===== config.mk =====
export PLATFORM = ihp-sg13g2
export DESIGN_NAME = mini_cpu_step_ctrl
export DESIGN_NICKNAME = d
export VERILOG_FILES = /design/src/rtl/mini_cpu_step_ctrl.sv
export SDC_FILE = /design/constraint.sdc
export NUM_CORES = 1
export LEC_CHECK = 0
export ABC_AREA = 1
export BUFFER_PORTS_ARGS = -buffer_cell sg13g2_buf_4
export CORE_MARGIN = 20
export CORE_UTILIZATION = 30
export DETAILED_ROUTE_END_ITERATION = 8
export HOLD_SLACK_MARGIN = 0.15
export PLACE_DENSITY = 0.53
export SYNTH_ARGS = -nofsm -noshare
export SYNTH_HDL_FRONTEND = slang
export SYNTH_SLANG_ARGS = --single-unit

===== constraint.sdc =====
create_clock -name clk -period 1.8 [get_ports clk]
set_input_delay 0.27 -clock clk [delete_from_list [all_inputs] [get_ports clk]]
set_output_delay 0.27 -clock clk [all_outputs]
set_load 0.01 [all_outputs]

===== src/rtl/mini_cpu_step_ctrl.sv =====
// mini_cpu_step_ctrl: host-command sequencer that drives the mini_cpu step pin.
// It supports halt, free-run, step-N and clear-count commands, and keeps a
// saturating count of completed pulses.
// Define MINI_CPU_STEP_BP_EN to build the PC breakpoint comparator. Without it,
// bp_en, bp_pc and cpu_pc are ignored and the BP halt cause never occurs.
module mini_cpu_step_ctrl #(
    parameter int unsigned PC_W      = 4,
    parameter int unsigned CNT_W     = 16,
    parameter int unsigned STEP_HIGH = 1,
    parameter int unsigned STEP_LOW  = 1
) (
    input  logic             clk,
    input  logic             rst_n,
    input  logic             cmd_valid,
    input  logic [1:0]       cmd_op,
    input  logic [CNT_W-1:0] cmd_arg,
    input  logic             bp_en,
    input  logic [PC_W-1:0]  bp_pc,
    input  logic [PC_W-1:0]  cpu_pc,
    output logic             cpu_step,
    output logic             busy,
    output logic [1:0]       halt_cause,
    output logic             halt_pulse,
    output logic             cmd_err,
    output logic [CNT_W-1:0] step_count
);

    localparam int unsigned PH_MAX = (STEP_HIGH > STEP_LOW) ? STEP_HIGH : STEP_LOW;
    localparam int unsigned PH_W   = (PH_MAX > 1) ? $clog2(PH_MAX) : 1;

    localparam logic [1:0] OP_HALT = 2'b00;
    localparam logic [1:0] OP_RUN  = 2'b01;
    localparam logic [1:0] OP_STEP = 2'b10;
    localparam logic [1:0] OP_CLR  = 2'b11;

    localparam logic [1:0] CAUSE_NONE = 2'b00;
    localparam logic [1:0] CAUSE_DONE = 2'b01;
    localparam logic [1:0] CAUSE_HOST = 2'b10;
    localparam logic [1:0] CAUSE_BP   = 2'b11;

    localparam logic [PH_W-1:0] HI_LAST = PH_W'(STEP_HIGH - 1);
    localparam logic [PH_W-1:0] LO_LAST = PH_W'(STEP_LOW - 1);

    typedef enum logic [1:0] {
        ST_IDLE = 2'd0,
        ST_HI   = 2'd1,
        ST_LO   = 2'd2
    } state_t;

    state_t           state, state_d;
    logic [PH_W-1:0]  phase, phase_d;
    logic [CNT_W-1:0] remaining, remaining_d;
    logic             run_mode, run_mode_d;
    logic             halt_req, halt_req_d;
    logic [CNT_W-1:0] count_d;
    logic [1:0]       cause_d;
    logic             halt_pulse_d;
    logic             cmd_err_d;
    logic             bp_hit_c;

    // Breakpoint compare on the PC sampled in the last low cycle.
`ifdef MINI_CPU_STEP_BP_EN
    assign bp_hit_c = bp_en && (cpu_pc == bp_pc);
`else
    logic unused_bp;
    assign unused_bp = ^{bp_en, bp_pc, cpu_pc};
    assign bp_hit_c  = 1'b0;
`endif

    // State register and all registered outputs.
    always_ff @(posedge clk or negedge rst_n) begin
        if (!rst_n) begin
            state      <= ST_IDLE;
            phase      <= '0;
            remaining  <= '0;
            run_mode   <= 1'b0;
            halt_req   <= 1'b0;
            cpu_step   <= 1'b0;
            busy       <= 1'b0;
            halt_cause <= CAUSE_NONE;
            halt_pulse <= 1'b0;
            cmd_err    <= 1'b0;
            step_count <= '0;
        end else begin
            state      <= state_d;
            phase      <= phase_d;
            remaining  <= remaining_d;
            run_mode   <= run_mode_d;
            halt_req   <= halt_req_d;
            cpu_step   <= (state_d == ST_HI);
            busy       <= (state_d != ST_IDLE);
            halt_cause <= cause_d;
            halt_pulse <= halt_pulse_d;
            cmd_err    <= cmd_err_d;
            step_count <= count_d;
        end
    end

    // Next-state, command decode, pulse completion and halt priority.
    always_comb begin
        state_d      = state;
        phase_d      = phase;
        remaining_d  = remaining;
        run_mode_d   = run_mode;
        halt_req_d   = halt_req;
        count_d      = step_count;
        cause_d      = halt_cause;
        halt_pulse_d = 1'b0;
        cmd_err_d    = 1'b0;

        // While a pulse train runs, HALT is latched and anything else is dropped.
        if ((state != ST_IDLE) && cmd_valid) begin
            if (cmd_op == OP_HALT) begin
                halt_req_d = 1'b1;
            end else begin
                cmd_err_d = 1'b1;
            end
        end

        case (state)
            ST_IDLE: begin
                if (cmd_valid) begin
                    case (cmd_op)
                        OP_RUN: begin
                            run_mode_d = 1'b1;
                            phase_d    = '0;
                            state_d    = ST_HI;
                        end
                        OP_STEP: begin
                            if (cmd_arg == '0) begin
                                halt_pulse_d = 1'b1;
                                cause_d      = CAUSE_DONE;
                            end else begin
                                remaining_d = cmd_arg;
                                run_mode_d  = 1'b0;
                                phase_d     = '0;
                                state_d     = ST_HI;
                            end
                        end
                        OP_CLR: begin
                            count_d = '0;
                        end
                        default: begin
                        end
                    endcase
                end
            end
            ST_HI: begin
                if (phase == HI_LAST) begin
                    phase_d = '0;
                    state_d = ST_LO;
                end else begin
                    phase_d = phase + PH_W'(1);
                end
            end
            ST_LO: begin
                if (phase == LO_LAST) begin
                    phase_d = '0;
                    state_d = ST_HI;
                    if (step_count != '1) begin
                        count_d = step_count + CNT_W'(1);
                    end
                    if (!run_mode) begin
                        remaining_d = remaining - CNT_W'(1);
                    end
                    if (halt_req_d) begin
                        cause_d = CAUSE_HOST;
                        state_d = ST_IDLE;
                    end else if (bp_hit_c) begin
                        cause_d = CAUSE_BP;
                        state_d = ST_IDLE;
                    end else if (!run_mode && (remaining == CNT_W'(1))) begin
                        cause_d = CAUSE_DONE;
                        state_d = ST_IDLE;
                    end
                    if (state_d == ST_IDLE) begin
                        halt_pulse_d = 1'b1;
                        halt_req_d   = 1'b0;
                    end
                end else begin
                    phase_d = phase + PH_W'(1);
                end
            end
            default: begin
                state_d = ST_IDLE;
            end
        endcase
    end

endmodule

==> reports/metrics.yaml, run 1 <==
finish:
  design_area_mm2: 0.00495
  final_cells: 359
  diodes: 0
  fin_nets: 384
  drive_above_1_share_pct: 17.8
  areaGrowthSynthToFinish_pct: 21.8
grt:
  gr-total-overflow: 0
  grt_max_degree: 9
  track_usage_pct: 4.77
  grt_pass1_wl_mm: 13.2
  first_global_vias: 2208
  antenna_found_initial: 0
logic_synthesis:
  synth_comb_area_leader: "simple AND/OR/NAND/NOR gates"
  synth.avg_cell_area_um2: 14.3
  ys_ff_latch: 41
  yosysTopAreaCellShare_pct: 49.4
  synth-xor-area-share_pct: 0.357
  syn_area_mm2: 0.00406
  ys_warn_count: 1
  synth-simple-area-share_pct: 29.3
  synthTopCellsByArea: "dfrbpq_1, nand2_1, nand3_1"
  synth_compound_area_share_pct: 13.5
  ys_top_cells_by_count: "nand2_1, dfrbpq_1, inv_1"
  synthCells: 285
  yosysMostFrequentCell: "nand2_1"
  synth_ff_type: "dfrbpq_1"
  yosysTopAreaCell: "dfrbpq_1"
  synth_mux_area_share_pct: 0.447
  syn-num-nets: 315
  yosysSeqAreaShare_pct: 49.4
  ys_types: 24
clocking:
  htree_levels: 3
  clk_path_buf_depth: 2
  ctsHoldBuffers: 0
  cts_buffers: 9
  root_buffer: "buf_4"
  cts_tree: "built"
  cts_sinks: 41
  path_clk_slew_ns: 0.05
  clk_latency_ns: 0.23
setup_path:
  cp_data_required_time_ns: 1.90
  reg2reg_slack_ns: 0.28
  path_max_fanout: 6
  rr_startpoint: "remaining[0]"
  reg2reg_depth: 12
  critPathSlowestCell: "dfrbpq_1"
  worst_ep_arrival_time_ns: 1.63
  worstSetupStartpointType: "register"
  r2r_end: "remaining[14]"
  max_stage_delay_ns: 0.23
  crit_chain: "nor3_1 -> and2_1 -> nand2_1 -> inv_1 -> nand2_1 -> nor2_1 -> inv_1 -> nor2_1 -> nand2_1 -> a21oi_1 -> nand2_1 -> o21ai_1"
  crit_path_frequent_cell: "nand2_1"
  setup.worst_path.end_class: "register"
  crit_type: "reg -> reg"
placed_design:
  io_buffers: 42
  dpl.hpwl_mm: 6.47
  dp.cells: 342
  dpl_cell_area_mm2: 0.00477
  place.gp.congestion: 0.497
timing:
  worst_slew_pin_slew_ns: 0.279
  fin_tns_setup_ns: 0
  finalMaxSlewViolations: 0
  rsz0062_at_grt: "false"
  slew_headroom_pct: 88.9
  report.final.hold_viol_count: 0
  timing.fmax_mhz: 657
  setup_viol: 0
  post-route-min-period_ns: 1.52
  drv_fanout: 0
  clock_skew_ns: 0.00575
  finalCritPeriodShare_pct: 84.6
drt:
  firstDrtPassIters: 4
  drt_iter0_drc: 75
  wl_mm: 8.12
  vias: 2110
  wl_per_cell_um: 22.6
  drc: 0
  via_per_inst: 5.88
  ant_nets: 0
floorplanning:
  rows: 30
  initial_utilization_pct: 30.8
  n_tap_cell: 0
  die_width_um: 156
  dieArea_mm2: 0.0245
  die_y_um: 156
  coreArea_mm2: 0.0132
  boundaryPins: 52
outcome:
  status: "complete, no violations"
power_and_ir_drop:
  power-per-cell-area_mw_per_mm2: 696
  vdd.ir_drop.worst_v: 0.00557
  power.leakage_nw: 533
hold_path:
  hold_path.class: "in -> async"
flow_run:
  drv_cap: 0
[power breakdown]
group	switching [mW]	total (mW)	internal, mW
sequential	0.207	1.98	1.77
clock	0.223	0.419	0.195
combinational	0.568	1.04	0.474
total	0.999	3.44	2.44
[kinds of logic after synthesis]
family                 count (synthesis)
flip-flops                            41
multiplexers                           1
AO/OA/AOI/OAI                         59
buffers and inverters                 44
XOR/XNOR                               1
AND/OR/NAND/NOR                      139
[worst max-delay path, delay by kind of cell (launching register included)]
family | cells | cell delay (ns)
AO/OA/AOI/OAI | 2 | 0.14
flip-flops | 1 | 0.23
AND/OR/NAND/NOR | 8 | 0.87
buffers and inverters | 2 | 0.15
[worst max-delay path by stage]
stage | cells after the start | to | from
3_5_place_dp | 11 | step_count[5] | step_count[0]
5_1_grt | 11 | step_count[12] | step_count[0]
4_1_cts | 11 | step_count[5] | step_count[0]
2_1_floorplan | 11 | step_count[10] | step_count[1]
6_report | 12 | remaining[14] | remaining[0]
3_3_place_gp | 9 | remaining[5] | cmd_arg[0]
[stage by stage]
step                total power, mW  worst slack [ns]  hold WS (ns)  utilization (%)
global route                   3.67            0.0665         0.233             37.5
floorplan                      2.57             0.266         0.261                -
detailed placement             3.06             0.202         0.288             36.2
CTS                            3.48             0.189         0.238             37.5
finish                         3.44             0.278         0.248             37.5
global placement               3.04             0.224         0.283             36.2
[per-layer routing]
layer	wire (µm)	part of all wire [%]	up-vias	track usage [%]
Metal5	0	0	-	0
Metal4	70	0.86	0	0
Metal3	3970	49	19	8.21
Metal2	4070	50	962	11.2
Metal1	-	-	1129	-
[repair_timing]
item,CTS,global route
setup buffers,0,1
endpoints found under the setup margin,0,12
gates resized for setup,0,2
[area by class of cell]
cell class / instances / area [µm²]
clock inverter: 7 / 38.1
inverter: 34 / 185
sequential: 41 / 2010
clock buffer: 9 / 131
timing repair buffer: 68 / 813
fill: 875 / 8230
multi-input combinational: 200 / 1770
[flip-flops by register name (all words and copies together), names as in the netlist]
register and flops:
halt_cause 2, state 2, step_count 16, halt_pulse 1
cmd_err 1, busy 1, halt_req 1, run_mode 1
remaining 16
[cells in the final DEF (no fill, tap or decap)]
master / count
nor4_1: 7
nor2b_1: 2
nand3_1: 30
buf_2: 8
nand2b_1: 11
nand2_1: 42
buf_4: 51
dfrbpq_1: 41
nor2_1: 26
nor3_1: 7
inv_1: 41
a21o_1: 3
xnor2_1: 1
and2_1: 1
nand2_2: 2
nand4_1: 7
a21oi_1: 27
a22oi_1: 2
nor3_2: 3
or2_1: 1
buf_1: 18
mux2_1: 1
o21ai_1: 27
Note: power is estimated with default switching activity, not from simulation.
==> run 2, diff against run 1 <==
--- a/config.mk
+++ b/config.mk
@@ -11,7 +11,7 @@
 export CORE_UTILIZATION = 30
 export DETAILED_ROUTE_END_ITERATION = 8
 export HOLD_SLACK_MARGIN = 0.15
-export PLACE_DENSITY = 0.53
+export PLACE_DENSITY = 0.55
 export SYNTH_ARGS = -nofsm -noshare
 export SYNTH_HDL_FRONTEND = slang
 export SYNTH_SLANG_ARGS = --single-unit
==> constraint.sdc (replaced) <==
create_clock -name clk -period 1.4 [get_ports clk]
set_input_delay 0.21 -clock clk [delete_from_list [all_inputs] [get_ports clk]]
set_output_delay 0.21 -clock clk [all_outputs]
set_load 0.01 [all_outputs]
==> reports/metrics.yaml, run 2 (synthesis gave the netlist of run 1 again) <==
outcome:
  status: "complete, no violations"
drt:
  drc: 0  # unchanged
  wl_mm: 8.44  # +3.9%
  wl_per_cell_um: 21.6  # -4.3%
  dr_wl_metal4_um: 85  # +21%
  vias: 2166  # +2.7%
  drt_iter0_drc: 85  # +13%
  via_per_inst: 5.55  # -5.5%
  dr_wl_metal3_mm: 3.98  # +0.13%
  firstDrtPassIters: 4  # unchanged
  wl_metal2_mm: 4.38  # +7.4%
  ant_nets: 0  # unchanged
hold_path:
  holdPathStages: 3
  hold_path.class: "in -> reg"
  hp-start: "cmd_valid"
  min_to: "cmd_err"
timing:
  finalMaxSlewViolations: 0  # unchanged
  worst_slew_pin_slew_ns: 0.281  # +0.00229 ns
  setup_slack_ns: 0.0292  # -0.249 ns
  drv_fanout: 0  # unchanged
  setup_viol: 0  # unchanged
  clock_skew_ns: 0.00612  # +0.000366 ns
  slew_headroom_pct: 88.8  # -0.091 points
  report.final.hold_viol_count: 0  # unchanged
  finalCritPeriodShare_pct: 97.9  # +13 points
  timing.fmax_mhz: 729  # +11%
  post-route-min-period_ns: 1.37  # -0.151 ns
  rsz0062_at_grt: "true"
finish:
  fin_util_pct: 39.9  # +2.4 points
  diodes: 0  # unchanged
  areaGrowthSynthToFinish_pct: 29.4
  design_area_mm2: 0.00526  # +6.3%
  final_cell_mix: "buf_4, buf_1, nand2_1"
  fin_nets: 415  # +8.1%
  layout_commonest_cell: "buf_4"
  drive_above_1_share_pct: 19.2  # +1.4 points
  largest_registers: "remaining: 16 flops, step_count: 16 flops"
clocking:
  clk_path_buf_depth: 2  # unchanged
  htree_levels: 3  # unchanged
  cts_buffers: 9  # unchanged
  path_clk_slew_ns: 0.04  # about the same
  ctsHoldBuffers: 0  # unchanged
  clk_latency_ns: 0.23  # about the same
  root_buffer: "buf_4"
  cts_sinks: 41  # unchanged
  cts_tree: "built"
setup_path:
  reg2reg_slack_ns: 0.03  # -0.25 ns
  path_max_fanout: 8  # +2
  reg2reg_depth: 11  # -1
  worstSetupStartpointType: "register"
  crit_type: "reg -> reg"
  r2r_end: "step_count[12]"
  rr_startpoint: "step_count[1]"
  worst_ep_arrival_time_ns: 1.48  # -0.15 ns
  cp_data_required_time_ns: 1.51  # -0.39 ns
  setup.worst_path.end_class: "register"
grt:
  grt_pass1_wl_mm: 13.6  # +3.6%
  gr-total-overflow: 0  # unchanged
  first_global_vias: 2223  # +0.68%
  antenna_found_initial: 0  # unchanged
  grt_max_degree: 9  # unchanged
  track_usage_pct: 4.93  # +0.16 points
floorplanning:
  rows: 30  # unchanged
  n_tap_cell: 0  # unchanged
  die_width_um: 156  # unchanged
  initial_utilization_pct: 30.8  # unchanged
  dieArea_mm2: 0.0245  # unchanged
  die_y_um: 156  # unchanged
  boundaryPins: 52  # unchanged
  coreArea_mm2: 0.0132  # unchanged
power_and_ir_drop:
  power_frac_comb_pct: 33.7  # +3.4 points
  p_int_mw: 3.27  # +34%
  power.leakage_nw: 518  # -2.8%
  power-per-cell-area_mw_per_mm2: 875  # +26%
  seqPwrFrac_pct: 54.9  # -2.6 points
  p_sw_mw: 1.33  # +33%
  vdd.ir_drop.worst_v: 0.0135  # +140%
  power_frac_clock_pct: 11.4  # -0.8 points
  swShare_pct: 28.9  # -0.077 points
placed_design:
  pre_cts_ws_ns: 0.0189  # -0.183 ns
  place.gp.congestion: 0.520  # +4.6%
  dpl_cell_area_mm2: 0.00502  # +5.3%
  dpl.hpwl_mm: 6.67  # +3.1%
  io_buffers: 42  # unchanged
flow_run:
  drv_cap: 0  # unchanged
[run 2: cell count changes in the layout (fill, tap and decap cells not counted), moves of 2 or more]
cell	delta
inv_1	-2
inv_2	+2
dfrbpq_2	+3
buf_8	+3
buf_1	+28
dfrbpq_1	-3
[run 2: worst max path at each step]
stage / startpoint / end / slack (ns) / depth (start not counted)
detailed placement: step_count[1] / step_count[10] / 0.02 / 11
floorplan: step_count[1] / step_count[10] / -0.10 / 11
global route: step_count[1] / step_count[7] / -0.14 / 11
finish: step_count[1] / step_count[12] / 0.03 / 11
global placement: step_count[1] / step_count[12] / 0.01 / 11
CTS: step_count[1] / step_count[12] / -0.004 / 11
[run 2: timing repair]
| action | CTS | global route |
|---|---|---|
| gates resized for setup | 1 | 3 |
| setup buffers | 0 | 6 |
| pin swaps | 0 | 1 |
| endpoints found under the setup margin | 1 | 19 |
[run 2: worst max-delay path, stage by stage (launching register included)]
cell,delay [ns]
dfrbpq_2,0.19
nand2_2,0.06
nor3_2,0.09
nand4_1,0.16
nor3_2,0.11
nand4_1,0.15
nor3_2,0.11
nand3_1,0.10
nand2_2,0.08
buf_8,0.10
nand3_1,0.06
nand2_1,0.05
[run 2: through the flow]
stage                     std cells  TNS (ns)  hold slack (ns)  power [mW]
after floorplan                 285     -1.11            0.261        3.32
after global placement          368         0            0.287        4.08
after detailed placement        368         0            0.292        4.09
after CTS                       384  -0.00407            0.184        4.63
after global routing            390     -1.68            0.176        4.91
final                           390         0            0.194        4.60
[run 2: per-layer routing]
metal	up-vias	share of wire, %	global-route usage, %
Metal1	1197	-	-
Metal2	951	52	12.2
Metal3	18	47	7.99
Metal4	0	1.0	0
Metal5	-	0	0
[run 2: layout make-up]
cell class | instances | area, µm²
fill | 855 | 7920
sequential | 41 | 2010
multi-input combinational | 200 | 1790
timing repair buffer | 99 | 1090
inverter | 34 | 189
clock buffer | 9 | 131
clock inverter | 7 | 38.1
[run 2: power by group through the flow]
stage               combinational (mW)  clock [mW]  sequential, mW
floorplan                        0.768           0            2.55
global placement                  1.54           0            2.54
detailed placement                1.56           0            2.54
CTS                               1.56       0.548            2.52
global route                      1.74       0.596            2.57
finish                            1.55       0.525            2.53
